<file path="src/rtl/div_recon_mul.sv">
// Reconstructs a dividend n = q*d + r with an 8-step shift-add multiplier behind a valid/ready handshake.
// Optional error-check outputs (n_ref/err/err_dist) are enabled by defining DIV_RECON_ERRCHK_EN.
module div_recon_mul (
    input  logic        clk,
    input  logic        rst,
    input  logic        in_valid,
    output logic        in_ready,
    input  logic [7:0]  q,
    input  logic [7:0]  d,
    input  logic [7:0]  r,
    output logic        out_valid,
    input  logic        out_ready,
    output logic [15:0] n
`ifdef DIV_RECON_ERRCHK_EN
    ,
    input  logic [15:0] n_ref,
    output logic        err,
    output logic [15:0] err_dist
`endif
);

    typedef enum logic [1:0] {
        IDLE = 2'd0,
        MUL  = 2'd1,
        DONE = 2'd2
    } state_t;

    state_t      state_r, state_s;
    logic [15:0] acc_r, acc_s;
    logic [15:0] mcand_r, mcand_s;
    logic [15:0] sum_s;
    logic [7:0]  mplier_r, mplier_s;
    logic [2:0]  cnt_r, cnt_s;
    logic        in_ready_r, in_ready_s;
    logic        out_valid_r, out_valid_s;
    logic [15:0] n_r, n_s;

`ifdef DIV_RECON_ERRCHK_EN
    logic [15:0] n_ref_r, n_ref_s;
    logic        err_r, err_s;
    logic [15:0] err_dist_r, err_dist_s;

    function automatic logic [15:0] abs_diff(input logic [15:0] a, input logic [15:0] b);
        logic [15:0] res;
        if (a >= b) begin
            res = a - b;
        end else begin
            res = b - a;
        end
        return res;
    endfunction
`endif

    // Next-state, datapath step and registered-output next values
    always_comb begin
        state_s     = state_r;
        acc_s       = acc_r;
        mcand_s     = mcand_r;
        mplier_s    = mplier_r;
        cnt_s       = cnt_r;
        in_ready_s  = in_ready_r;
        out_valid_s = out_valid_r;
        n_s         = n_r;
        sum_s       = mplier_r[0] ? (acc_r + mcand_r) : acc_r;
`ifdef DIV_RECON_ERRCHK_EN
        n_ref_s     = n_ref_r;
        err_s       = err_r;
        err_dist_s  = err_dist_r;
`endif
        case (state_r)
            IDLE: begin
                if (in_valid && in_ready_r) begin
                    state_s    = MUL;
                    acc_s      = {8'h00, r};
                    mcand_s    = {8'h00, d};
                    mplier_s   = q;
                    cnt_s      = 3'd0;
                    in_ready_s = 1'b0;
`ifdef DIV_RECON_ERRCHK_EN
                    n_ref_s    = n_ref;
`endif
                end else begin
                    state_s = IDLE;
                end
            end
            MUL: begin
                acc_s    = sum_s;
                mcand_s  = {mcand_r[14:0], 1'b0};
                mplier_s = {1'b0, mplier_r[7:1]};
                cnt_s    = cnt_r + 3'd1;
                // The eighth step's sum is published directly so n appears with out_valid
                if (cnt_r == 3'd7) begin
                    state_s     = DONE;
                    out_valid_s = 1'b1;
                    n_s         = sum_s;
`ifdef DIV_RECON_ERRCHK_EN
                    err_s       = (sum_s != n_ref_r);
                    err_dist_s  = abs_diff(n_ref_r, sum_s);
`endif
                end else begin
                    state_s = MUL;
                end
            end
            DONE: begin
                if (out_valid_r && out_ready) begin
                    state_s     = IDLE;
                    out_valid_s = 1'b0;
                    in_ready_s  = 1'b1;
                    n_s         = 16'h0000;
`ifdef DIV_RECON_ERRCHK_EN
                    err_s       = 1'b0;
                    err_dist_s  = 16'h0000;
`endif
                end else begin
                    state_s = DONE;
                end
            end
            default: begin
                state_s     = IDLE;
                in_ready_s  = 1'b1;
                out_valid_s = 1'b0;
                n_s         = 16'h0000;
`ifdef DIV_RECON_ERRCHK_EN
                err_s       = 1'b0;
                err_dist_s  = 16'h0000;
`endif
            end
        endcase
    end

    // State, datapath and output registers
    always_ff @(posedge clk or posedge rst) begin
        if (rst) begin
            state_r     <= IDLE;
            acc_r       <= 16'h0000;
            mcand_r     <= 16'h0000;
            mplier_r    <= 8'h00;
            cnt_r       <= 3'd0;
            in_ready_r  <= 1'b1;
            out_valid_r <= 1'b0;
            n_r         <= 16'h0000;
`ifdef DIV_RECON_ERRCHK_EN
            n_ref_r     <= 16'h0000;
            err_r       <= 1'b0;
            err_dist_r  <= 16'h0000;
`endif
        end else begin
            state_r     <= state_s;
            acc_r       <= acc_s;
            mcand_r     <= mcand_s;
            mplier_r    <= mplier_s;
            cnt_r       <= cnt_s;
            in_ready_r  <= in_ready_s;
            out_valid_r <= out_valid_s;
            n_r         <= n_s;
`ifdef DIV_RECON_ERRCHK_EN
            n_ref_r     <= n_ref_s;
            err_r       <= err_s;
            err_dist_r  <= err_dist_s;
`endif
        end
    end

    assign in_ready  = in_ready_r;
    assign out_valid = out_valid_r;
    assign n         = n_r;
`ifdef DIV_RECON_ERRCHK_EN
    assign err       = err_r;
    assign err_dist  = err_dist_r;
`endif

endmodule

</file>
<file path="config.mk">
export PLATFORM = ihp-sg13g2
export DESIGN_NAME = div_recon_mul
export DESIGN_NICKNAME = d
export VERILOG_FILES = /design/src/rtl/div_recon_mul.sv
export SDC_FILE = /design/constraint.sdc
export NUM_CORES = 1
export LEC_CHECK = 0
export CORE_UTILIZATION = 32
export CTS_CLUSTER_SIZE = 5
export DETAILED_ROUTE_END_ITERATION = 8
export DONT_BUFFER_PORTS = 1
export PLACE_DENSITY_LB_ADDON = 0.05
export SLEW_MARGIN = 20
export SYNTH_ARGS = -nofsm -noshare
export SYNTH_HDL_FRONTEND = slang
export SYNTH_SLANG_ARGS = --single-unit
</file>
<file path="constraint.sdc">
create_clock -name clk -period 3.24 [get_ports clk]
set_input_delay 0.648 -clock clk [delete_from_list [all_inputs] [get_ports clk]]
set_output_delay 0.648 -clock clk [all_outputs]
set_load 0.02 [all_outputs]
</file>
# Word-level counts from Yosys, hierarchy flattened
# Index checks and enable logic that the tools add are counted.
[word_totals] ff_bits=63 latchBits=0 ram_bits=0 rom_bits=0 in_bits=28 output_inout_bits=18 word_cells=47 memories=0
[classes] addsub=2 multipliers=0 div_mod_pow=0 magnitude_cmp=0 n_eq_ne=6 shift=0 mux=22 bitwise=2 n_reduce_logical=7
[ops] operator="two-way mux 16 bit" n=5
[ops] operator="one-hot mux 16 bit (2 select lines)" n=2
[ops] operator="one-hot mux 16 bit (3 select lines)" n=1
[ops] operator="adder 16 bit" n=1
[ops] operator="one-hot mux 8 bit (2 select lines)" n=1
[ops] operator="two-way mux 8 bit" n=1
[ops] operator="inequality test 2 bit, second input constant" n=3
[ops] operator="one-hot mux 1 bit (3 select lines)" n=2
[ops] operator="one-hot mux 2 bit (3 select lines)" n=1
[ops] operator="one-hot mux 3 bit (2 select lines)" n=1
[ops] operator="AND reduction 3 bit" n=2
[ops] operator="two-way mux 1 bit" n=5
[ops] operator="two-way mux 2 bit" n=2
[ops] operator="adder 3 x 1 -> 3 bit, second input constant" n=1
[ops] operator="== test 3 bit, second input constant" n=1
[ops] operator="two-way mux 3 bit" n=1
[ops] operator="== test 2 x 1 -> 1 bit, second input constant" n=1
[ops] operator="== test 2 bit, second input constant" n=1
[ops] operator="logical AND 1 bit" n=2
[ops] operator="logical NOT 2 bit" n=1
[ops] operator="NOT 1 bit" n=2
[ops] operator="AND reduction 2 bit" n=1
[ops] operator="nonzero test 2 bit" n=1

# Logic depth before layout (Yosys ltp)
# Gate-level depths: netlist (run 1).
[depth] ltp_word=4 depth_mapped=12

# Worst setup path after synthesis (run 1)
# No wires, ideal clock.
[synth_timing] path_type="flip-flop to flip-flop" from="register mcand_r[2]" to="register acc_r[13]" setup_ns=0.128 t_arrival_ns=1.692 path_slack_ns=1.420 stages_incl_launch_ff=13 path_cell_list="dfrbpq_1 > or2_2 > o21ai_1 > a221oi_1 > o21ai_1 > and3_2 > o21ai_1 > a221oi_1 > o21ai_1 > a21oi_1 > mux2_1 > xor2_1 > o21ai_1"
[synth_between] elab_chain_cells=3
[synth_rtl] element="start: declaration" line_no="30" rtl="logic [15:0] mcand_r, mcand_s;"
[synth_rtl] element="start signal: assignment" line_no="150" rtl="mcand_r <= mcand_s;"
[synth_rtl] element="adder 16 bit" line_no="64" rtl="sum_s = mplier_r[0] ? (acc_r + mcand_r) : acc_r;"
[synth_rtl] element="two-way mux 16 bit" line_no="64"
[synth_rtl] element="one-hot mux 16 bit (2 select lines)" line_no="70" rtl="case (state_r)"
[synth_rtl] element="end signal: assignment" line_no="149" rtl="acc_r <= acc_s;"
[synth_rtl] element="end: declaration" line_no="29" rtl="logic [15:0] acc_r, acc_s;"
# Every way passes these cells.
# A chain may end at the register's enable or synchronous reset.

# Worst setup path after layout (run 1)
[layout_timing] from="register mcand_r[1]" to="register n_r[15], in the netlist n[15]"
[layout_between] elab_chain_cells=4
[layout_rtl] element="adder 16 bit" line_no="64"
[layout_rtl] element="two-way mux 16 bit" line_no="64"
[layout_rtl] element="two-way mux 16 bit" line_no="92" rtl="if (cnt_r == 3'd7) begin"
[layout_rtl] element="one-hot mux 16 bit (3 select lines)" line_no="70"
[layout_rtl] element="end signal: assignment" line_no="155" rtl="n_r <= n_s;"
[layout_rtl] element="end: declaration" line_no="36" rtl="logic [15:0] n_r, n_s;"
# Every way passes these cells. The select of a mux whose other input is x is not followed.

==> impl_metrics.csv, run 1 <==
group,metric,value,unit
outcome,outcome,"complete, but fails checks",
outcome,violations,"max-fanout violations",
yosys,synth_cell_type_count,28,
global_routing,gr-usage-metal4,0,
routing,drc_errors,0,
yosys,ys_warn_count,1,
yosys,synthesis.nets,440,
global_routing,grt_pass1_wl,20.6,mm
clock_network,cts_root_buf,"buf_8",
worst_setup_path,arrival,2.25,ns
placement,dp_cells,424,
worst_setup_path,r2r_slack,1.16,ns
hold_path,min_path_cells,2,
hold_path,holdCritStartpoint,"mplier_r[6]",
placement,dpl_worst_slack,1.17,ns
worst_setup_path,endpoint_kind,"register",
global_routing,grt_remaining_overflow,0,
placement,routabilityCongestion,0.480,
routing,drt-initial-drc-count,114,
placement,port_buffers,0,
placement,dp_hpwl,9.62,mm
final_layout,fillers,1286,
sta,max_slew_margin,0.862,
global_routing,gr-usage-metal2,0.135,
yosys,syn-instance-count,412,
clock_network,htreeDepth,4,
worst_setup_path,start_kind,"register",
die,die_w,177,µm
power_and_ir_drop,combPwrFrac,0.255,
worst_setup_path,r2r-end,"n[15]",
sta,rsz0062_at_grt,"false",
hold_path,hold_end,"mplier_r[6]",
power_and_ir_drop,switching_share,0.294,
global_routing,use_metal3,0.105,
die,tap_cells,0,
routing,firstDrtPassIters,4,
routing,routedLengthmetal2,6.31,mm
global_routing,grt_pass1_vias,3189,
routing,route.detailed.wl_per_inst,29.3,µm
sta,finalSetupViolations,0,
sta,fin_skew,0.0102,ns
clock_network,clk_latency,0.30,ns
clock_network,numCtsBuffers,17,
clock_network,cts_resized,0,
final_layout,regArea,0.00309,mm²
power_and_ir_drop,vdd_drop_max,3.90,mV
global_routing,grt_most_used_layer,"Metal2",
worst_setup_path,critPathKind,"reg -> reg",
clock_network,cts_max_path_buffers,2,
global_routing,antenna_found_initial,0,
global_routing,grt_max_degree,17,
power_and_ir_drop,p_leak,814,nW
power_and_ir_drop,p_sw,1.10,mW
flow_run,max-cap-violations,0,
sta,worst_pin_slew,0.347,ns
die,core,0.0197,mm²
hold_path,min_path_type,"reg -> reg",
yosys,synth-seq-cells,63,
die,start_util,0.326,
die,die_h,177,µm
die,die_area,0.0312,mm²
worst_setup_path,path_max_fanout,6,
die,row_count,37,
sta,timing.final.ws_setup,1.16,ns
yosys,syn_area_per_cell,15.6,µm²
clock_network,cts_sinks,63,
routing,ant_nets,0,
final_layout,num-nets-final,471,
yosys,syn_area,0.00643,mm²
sta,period_needed,2.08,ns
sta,fmax,481,MHz
global_routing,grt.total_usage,0.0595,
worst_setup_path,reg2reg_from,"mcand_r[1]",
worst_setup_path,required,3.41,ns
sta,setup_tns,0,ns
routing,num_vias,2937,
die,ioPinCount,46,
final_layout,layout.cells.non_filler,442,
worst_setup_path,ff2ff_path_depth,12,
power_and_ir_drop,p_int,2.64,mW
final_layout,drive_gt1_frac,0.0633,
routing,routed-wl-metal3,6.49,mm
power_and_ir_drop,pwr-share-clk,0.275,
routing,via_per_inst,6.64,
yosys,yosysSeqAreaShare,0.480,
sta,fin_crit_sh,0.642,
power_and_ir_drop,p_seq_frac,0.470,
power_and_ir_drop,power-per-cell-area,515,mW/mm²
sta,finalMaxSlewViolations,0,
sta,hold_violations,0,
final_layout,diodes,0,
final_layout,syn_to_final_growth,13.0,%
final_layout,multi_input_area,0.00307,mm²
clock_network,ctsHoldBuffers,0,
clock_network,cts_tree,"done",
clock_network,path_clk_slew,0.03,ns
routing,drt-total-wl,13.0,mm
yosys,ys.flop_type,"dfrbpq_1",
sta,drv_fanout,1,
routing,routed-wl-metal4,164,µm
clock_network,cts_setup_buffers,0,
==> sequential cells by signal, indices dropped and copies added (netlist names) <==
register and flops:
acc_r 16, mcand_r 16, n 16, mplier_r 8, cnt_r 3, state_r 2
in_ready 1, out_valid 1
==> through the flow <==
step                area, µm²  utilization  power [mW]  hold WS [ns]
floorplan                6430            -        2.45         0.262
global placement         6510        0.330        2.73         0.274
detailed placement       6510        0.330        2.74         0.278
CTS                      7260        0.368        3.79         0.286
global route             7260        0.368        3.98         0.296
finish                   7260        0.368        3.74         0.286
==> cells in the mapped netlist (15+ instances only) <==
master | number | area, µm²
nand2_1 | 59 | 428
mux2_1 | 16 | 290
a22oi_1 | 18 | 195
o21ai_1 | 46 | 417
and2_1 | 20 | 181
a21oi_1 | 29 | 263
buf_1 | 15 | 109
inv_1 | 23 | 125
nor2_1 | 28 | 203
dfrbpq_1 | 63 | 3090
==> power groups by stage <==
stage	Sequential [mW]	Clock, mW	Combinational (mW)
after detailed placement	1.77	0	0.965
after global placement	1.77	0	0.958
after global routing	1.80	1.09	1.09
final	1.76	1.03	0.952
after CTS	1.77	1.05	0.969
after floorplan	1.70	0	0.756
==> how the worst max path moves through the flow <==
stage / from / end / slack, ns / cells after the start
after floorplan: rst / acc_r[0] / 1.28 / 1
after global placement: mcand_r[0] / acc_r[13] / 1.23 / 12
after detailed placement: mcand_r[1] / acc_r[15] / 1.17 / 12
after CTS: mcand_r[1] / n[15] / 1.16 / 12
after global routing: mcand_r[1] / n[13] / 0.97 / 12
final: mcand_r[1] / n[15] / 1.16 / 12
==> cells by family after synthesis <==
group	synth area share
AO/OA/AOI/OAI	0.173
multiplexers	0.0452
flip-flops	0.480
AND/OR/NAND/NOR	0.205
buffers and inverters	0.0421
XOR/XNOR	0.0542
==> area by class of cell <==
cell class / instances / area share
clock buffer: 17 / 0.103
clock inverter: 1 / 0.000749
inverter: 23 / 0.0172
multi-input combinational: 307 / 0.423
sequential: 63 / 0.425
timing repair buffer: 31 / 0.0310
==> worst max-delay path, cell delays in order, from the launching register on <==
cell and delay [ns]:
dfrbpq_1 0.23, a22oi_1 0.12, or2_1 0.15, a221oi_1 0.25
o21ai_1 0.14, and3_2 0.13, o21ai_1 0.19, a21oi_2 0.13
a21oi_2 0.10, nor3_1 0.07, nor4_1 0.20, xor2_1 0.18
o21ai_1 0.08
==> routing by layer <==
layer	share of wire	up-vias
Metal1	-	1522
Metal2	0.49	1389
Metal3	0.50	26
Metal4	0.013	0
Metal5	0	-
==> layout by cell type, fill, tap and decap left out <==
cell type	count
nor3_1	10
nand2b_1	2
a21o_1	12
mux2_1	16
nand4_1	7
or3_2	1
a21oi_2	2
nor2b_1	1
dfrbpq_1	63
o21ai_1	46
a21oi_1	29
a221oi_1	4
a22oi_1	18
buf_1	31
buf_8	1
nand2_1	59
nor4_1	2
xnor2_1	12
inv_1	24
or3_1	1
and2_1	20
or2_1	5
and3_2	1
buf_16	16
nand3_1	7
or2_2	7
nand3b_1	5
nor2_1	28
xor2_1	12
Note: power is estimated with default switching activity, not from simulation.
==> inputs of run 2 (changes only) <==
==> constraint.sdc (replaced) <==
create_clock -name clk -period 2.15 [get_ports clk]
set_input_delay 0.43 -clock clk [delete_from_list [all_inputs] [get_ports clk]]
set_output_delay 0.43 -clock clk [all_outputs]
set_load 0.02 [all_outputs]
==> run 2 against run 1 <==
Against the previous run: the flow still finishes with violations (max-fanout violations); setup slack got worse by 1.0 ns; die area is the same; via count shrank 1.1%; count of clock-buffer cells in the layout stayed put; largest power group unchanged; final area rose by 2.2%; first-iteration DRC count fell by 5.3%; highest routed layer unchanged; critical path type unchanged; final cell count grew 4.1%; critical path depth grew 1.
==> impl_metrics.csv, run 2 (synthesized netlist as in run 1, its figures left out) <==
group,metric,value,unit
global_routing,grt_max_degree,17,
sta,period_needed,2.02,ns
worst_setup_path,path_max_fanout,6,
die,ioPinCount,46,
placement,routabilityCongestion,0.483,
power_and_ir_drop,combPwrFrac,0.264,
routing,highest_layer,"Metal4",
power_and_ir_drop,p_sw,1.66,mW
placement,port_buffers,0,
routing,drt-initial-drc-count,108,
global_routing,grt.total_usage,0.0618,
sta,finalSetupViolations,0,
clock_network,cts_root_buf,"buf_8",
clock_network,ctsHoldBuffers,0,
sta,fin_crit_sh,0.942,
sta,hold_violations,0,
final_layout,num-nets-final,489,
die,tap_cells,0,
routing,drc_errors,0,
worst_setup_path,critPathKind,"reg -> reg",
power_and_ir_drop,p_int,4.02,mW
outcome,outcome,"complete, but fails checks",
routing,via_per_inst,6.32,
final_layout,diodes,0,
sta,fin_skew,0.00536,ns
power_and_ir_drop,vdd_drop_max,10.4,mV
clock_network,htreeDepth,4,
sta,worst_pin_slew,0.354,ns
clock_network,cts_sinks,63,
routing,routedLengthmetal2,6.50,mm
die,die_w,177,µm
die,core,0.0197,mm²
worst_setup_path,required,2.32,ns
power_and_ir_drop,p_leak,809,nW
power_and_ir_drop,p_seq_frac,0.464,
final_layout,layout_common_cells,"59 x nand2_1, 59 x dfrbpq_1, 46 x o21ai_1, 46 x buf_1, 29 x a21oi_1",
routing,ant_nets,0,
flow_run,max-cap-violations,0,
power_and_ir_drop,power-per-cell-area,766,mW/mm²
sta,drv_fanout,1,
hold_path,min_path_type,"reg -> reg",
placement,dp_hpwl,10.1,mm
die,die_h,177,µm
power_and_ir_drop,total_power,5.69,mW
global_routing,antenna_found_initial,0,
final_layout,syn_to_final_growth,15.5,%
clock_network,cts_tree,"done",
outcome,violations,"max-fanout violations",
routing,firstDrtPassIters,4,
clock_network,path_clk_slew,0.03,ns
global_routing,grt_remaining_overflow,0,
die,row_count,37,
final_layout,fin_util,0.376,
clock_network,cts_max_path_buffers,2,
worst_setup_path,arrival,2.19,ns
final_layout,drive_gt1_frac,0.0804,
worst_setup_path,endpoint_kind,"register",
sta,finalMaxSlewViolations,0,
routing,drt-total-wl,13.3,mm
clock_network,numCtsBuffers,17,
power_and_ir_drop,pwr-share-clk,0.272,
routing,num_vias,2906,
sta,fmax,494,MHz
sta,max_slew_margin,0.859,
clock_network,clk_latency,0.29,ns
die,die_area,0.0312,mm²
power_and_ir_drop,switching_share,0.293,
worst_setup_path,start_kind,"register",
routing,routed-wl-metal3,6.65,mm
die,start_util,0.326,
routing,routed-wl-metal4,196,µm
global_routing,grt_pass1_vias,3121,
global_routing,grt_pass1_wl,21.1,mm
routing,route.detailed.wl_per_inst,29.0,µm
run 2: cell types whose count changed in the layout (fill, tap and decap cells not counted), sizes merged:
cell | before | now
buf | 48 | 66
run 2: worst paths after layout:
kind                        startpoint     endpoint  slack [ns]  cells after the start
min in group asynchronous          rst  mcand_r[11]        0.42                      1
hold / removal             mplier_r[2]  mplier_r[2]        0.28                      2
setup reg to reg            mcand_r[1]        n[13]        0.13                     13
max in group asynchronous          rst     acc_r[1]        1.25                      3
setup / recovery            mcand_r[1]        n[13]        0.13                     13
hold reg to reg            mplier_r[2]  mplier_r[2]        0.28                      2
run 2: layout make-up:
| type | instances | area, µm² |
|---|---|---|
| flip-flops and latches | 63 | 3090 |
| inverters | 23 | 125 |
| multi-input cells | 307 | 3090 |
| clock buffers | 17 | 749 |
| repair buffers | 49 | 361 |
| fillers | 1267 | 12300 |
| clock inverters | 1 | 5.44 |
run 2: critical path, cell delays in order (launching register included):
cell      delay (ns)
dfrbpq_2        0.20
a22oi_1         0.11
or2_1           0.13
a221oi_1        0.12
o21ai_1         0.16
and3_2          0.19
o21ai_1         0.12
a221oi_1        0.24
buf_1           0.12
nor3_1          0.03
a21oi_1         0.09
mux2_1          0.18
xor2_1          0.11
o21ai_1         0.09
run 2: repair_timing:
action,in CTS,in global routing
setup endpoints to repair,0,8
setup buffers,0,5
gates resized for setup,0,6
run 2: through the flow:
step / hold slack [ns] / worst slack (ns) / cells / area [µm²] / setup TNS (ns)
2_1_floorplan: 0.262 / 0.330 / 412 / 6430 / 0
3_3_place_gp: 0.271 / 0.121 / 437 / 6610 / 0
3_5_place_dp: 0.275 / 0.0558 / 437 / 6610 / 0
4_1_cts: 0.260 / 0.0502 / 455 / 7360 / 0
5_1_grt: 0.266 / -0.00308 / 460 / 7420 / -0.00308
6_report: 0.279 / 0.125 / 460 / 7420 / 0
run 2: layer usage:
layer,GRT usage,vias to the layer above
Metal1,-,1556
Metal2,0.140,1322
Metal3,0.108,28
Metal4,0.00203,0
Metal5,0,-
run 2: power groups by stage:
stage | Clock, mW | Combinational (mW) | Sequential, mW
final | 1.55 | 1.50 | 2.64
after global routing | 1.63 | 1.72 | 2.71
after CTS | 1.58 | 1.51 | 2.64
after detailed placement | 0 | 1.50 | 2.66
after global placement | 0 | 1.50 | 2.66
after floorplan | 0 | 1.14 | 2.56
==> inputs of run 3 (changes only) <==
--- a/config.mk
+++ b/config.mk
@@ -5,6 +5,7 @@
 export SDC_FILE = /design/constraint.sdc
 export NUM_CORES = 1
 export LEC_CHECK = 0
+export CORE_MARGIN = 20
 export CORE_UTILIZATION = 32
 export CTS_CLUSTER_SIZE = 5
 export DETAILED_ROUTE_END_ITERATION = 8
@@ -14,3 +15,4 @@
 export SYNTH_ARGS = -nofsm -noshare
 export SYNTH_HDL_FRONTEND = slang
 export SYNTH_SLANG_ARGS = --single-unit
+export TNS_END_PERCENT = 5
==> run 3 against run 2 <==
Against the previous run: the run still ends with max-fanout violations unresolved; worst hold slack better by 0.00066 ns; largest cell class unchanged; register-to-register slack improved by 0.04 ns; non-clock buffer count up 5; critical path type unchanged; sequential power is essentially flat; via count grew 1.9%; sequential cell count stayed put; first-iteration DRC count decreased by 16%; combinational power about the same; clock power is essentially flat.
==> impl_metrics.csv, run 3 (synthesized netlist as in run 1, its figures left out) <==
group,metric,value,unit
routing,firstDrtPassIters,4,
global_routing,grt_max_degree,17,
global_routing,grt_pass1_wl,20.4,mm
power_and_ir_drop,switching_share,0.293,
sta,finalMaxSlewViolations,0,
routing,num_vias,2961,
final_layout,final_common_cell,"nand2_1",
final_layout,layout_common_cells,"59 x nand2_1, 56 x dfrbpq_1, 51 x buf_1",
sta,fin_crit_sh,0.921,
sta,hold_violations,0,
clock_network,cts_tree,"done",
sta,worst_pin_slew,0.272,ns
clock_network,htreeDepth,4,
sta,fin_skew,0.00403,ns
worst_setup_path,r2r_slack,0.17,ns
final_layout,multi_input_area,0.00309,mm²
power_and_ir_drop,vdd_drop_max,7.80,mV
final_layout,num-nets-final,494,
final_layout,final_area,0.00746,mm²
final_layout,regArea,0.00310,mm²
sta,period_needed,1.98,ns
sta,finalSetupViolations,0,
final_layout,drive_gt1_frac,0.0882,
die,die_h,182,µm
placement,dpl_cell_area,0.00659,mm²
sta,timing.final.ws_setup,0.169,ns
final_layout,fin_util,0.389,
routing,routedLengthmetal2,6.25,mm
power_and_ir_drop,total_power,5.72,mW
worst_setup_path,critPathKind,"reg -> reg",
clock_network,path_clk_slew,0.03,ns
final_layout,fillers,1245,
power_and_ir_drop,p_int,4.05,mW
power_and_ir_drop,combPwrFrac,0.267,
die,row_count,36,
power_and_ir_drop,p_sw,1.68,mW
power_and_ir_drop,pwr-share-clk,0.271,
placement,dpl_worst_slack,0.0744,ns
die,die_area,0.0330,mm²
final_layout,syn_to_final_growth,16.1,%
routing,drt-initial-drc-count,91,
routing,ant_nets,0,
clock_network,numCtsBuffers,17,
routing,routed-wl-metal4,180,µm
placement,routabilityCongestion,0.488,
die,ioPinCount,46,
routing,route.detailed.wl_per_inst,28.3,µm
die,tap_cells,0,
worst_setup_path,reg2reg_from,"acc_r[2]",
worst_setup_path,ff2ff_path_depth,12,
hold_path,holdCritStartpoint,"mplier_r[2]",
final_layout,diodes,0,
sta,whs,0.280,ns
placement,dp_hpwl,10.0,mm
sta,drv_fanout,1,
clock_network,cts_sinks,63,
power_and_ir_drop,power-per-cell-area,767,mW/mm²
worst_setup_path,endpoint_kind,"register",
placement,port_buffers,0,
worst_setup_path,arrival,2.14,ns
clock_network,cts_max_path_buffers,2,
worst_setup_path,r2r-end,"acc_r[13]",
routing,drc_errors,0,
global_routing,antenna_found_initial,0,
worst_setup_path,path_max_fanout,6,
final_layout,layout.cells.non_filler,465,
clock_network,clk_latency,0.29,ns
power_and_ir_drop,p_leak,768,nW
routing,via_per_inst,6.37,
power_and_ir_drop,p_seq_frac,0.461,
sta,max_slew_margin,0.892,
global_routing,grt_pass1_vias,3095,
global_routing,grt_remaining_overflow,0,
die,core,0.0192,mm²
outcome,violations,"max-fanout violations",
die,die_w,182,µm
routing,drt-total-wl,13.2,mm
worst_setup_path,endpoint,"acc_r[13]",
sta,fmax,505,MHz
flow_run,max-cap-violations,0,
outcome,outcome,"complete, but fails checks",
worst_setup_path,required,2.31,ns
sta,setup_tns,0,ns
placement,dp_cells,435,
global_routing,grt.total_usage,0.0552,
clock_network,cts_root_buf,"buf_8",
die,start_util,0.335,
worst_setup_path,start_kind,"register",
worst_setup_path,crit_start,"acc_r[2]",
hold_path,min_path_type,"reg -> reg",
routing,routed-wl-metal3,6.72,mm
==> run 3: final cells by class <==
class / count / share of cell area
inverters: 23 / 0.0168
clock inverters: 1 / 0.000729
repair buffers: 54 / 0.0532
multi-input cells: 307 / 0.414
clock buffers: 17 / 0.100
flip-flops and latches: 63 / 0.415
==> run 3: worst min path at each step <==
stage,slack (ns),cells past startpoint,endpoint
global route,0.26,2,mplier_r[3]
detailed placement,0.28,2,mplier_r[4]
global placement,0.27,2,mplier_r[2]
finish,0.28,2,mplier_r[2]
CTS,0.26,2,mcand_r[4]
floorplan,0.26,2,mplier_r[2]
==> run 3: power by group through the flow <==
stage	Combinational [mW]	Clock (mW)	Sequential (mW)
after floorplan	1.14	0	2.56
after global placement	1.49	0	2.66
after detailed placement	1.50	0	2.66
after CTS	1.50	1.58	2.65
after global routing	1.73	1.63	2.71
final	1.53	1.55	2.64
==> run 3: timing repair <==
| item | in CTS | in global routing |
|---|---|---|
| setup endpoints to repair | 0 | 8 |
| gates resized for setup | 0 | 10 |
| setup buffers | 0 | 12 |
| endpoints found under the hold margin | 0 | 0 |
| hold buffers | 0 | 0 |
==> run 3: worst max-delay path, cell delays in order, from the launching register on <==
cell and delay (ns):
dfrbpq_2 0.20, and2_2 0.10, nor3_1 0.11, a221oi_1 0.15
o21ai_1 0.16, and3_2 0.18, o21ai_1 0.11, a221oi_1 0.23
o21ai_1 0.11, a21oi_1 0.10, mux2_1 0.18, xor2_1 0.12
o21ai_1 0.10
==> run 3: metal layers <==
metal,track usage,vias up,part of all wire
Metal2,0.121,1372,0.48
Metal3,0.102,24,0.51
Metal4,0,0,0.014
Metal1,-,1565,-
Metal5,0,-,0
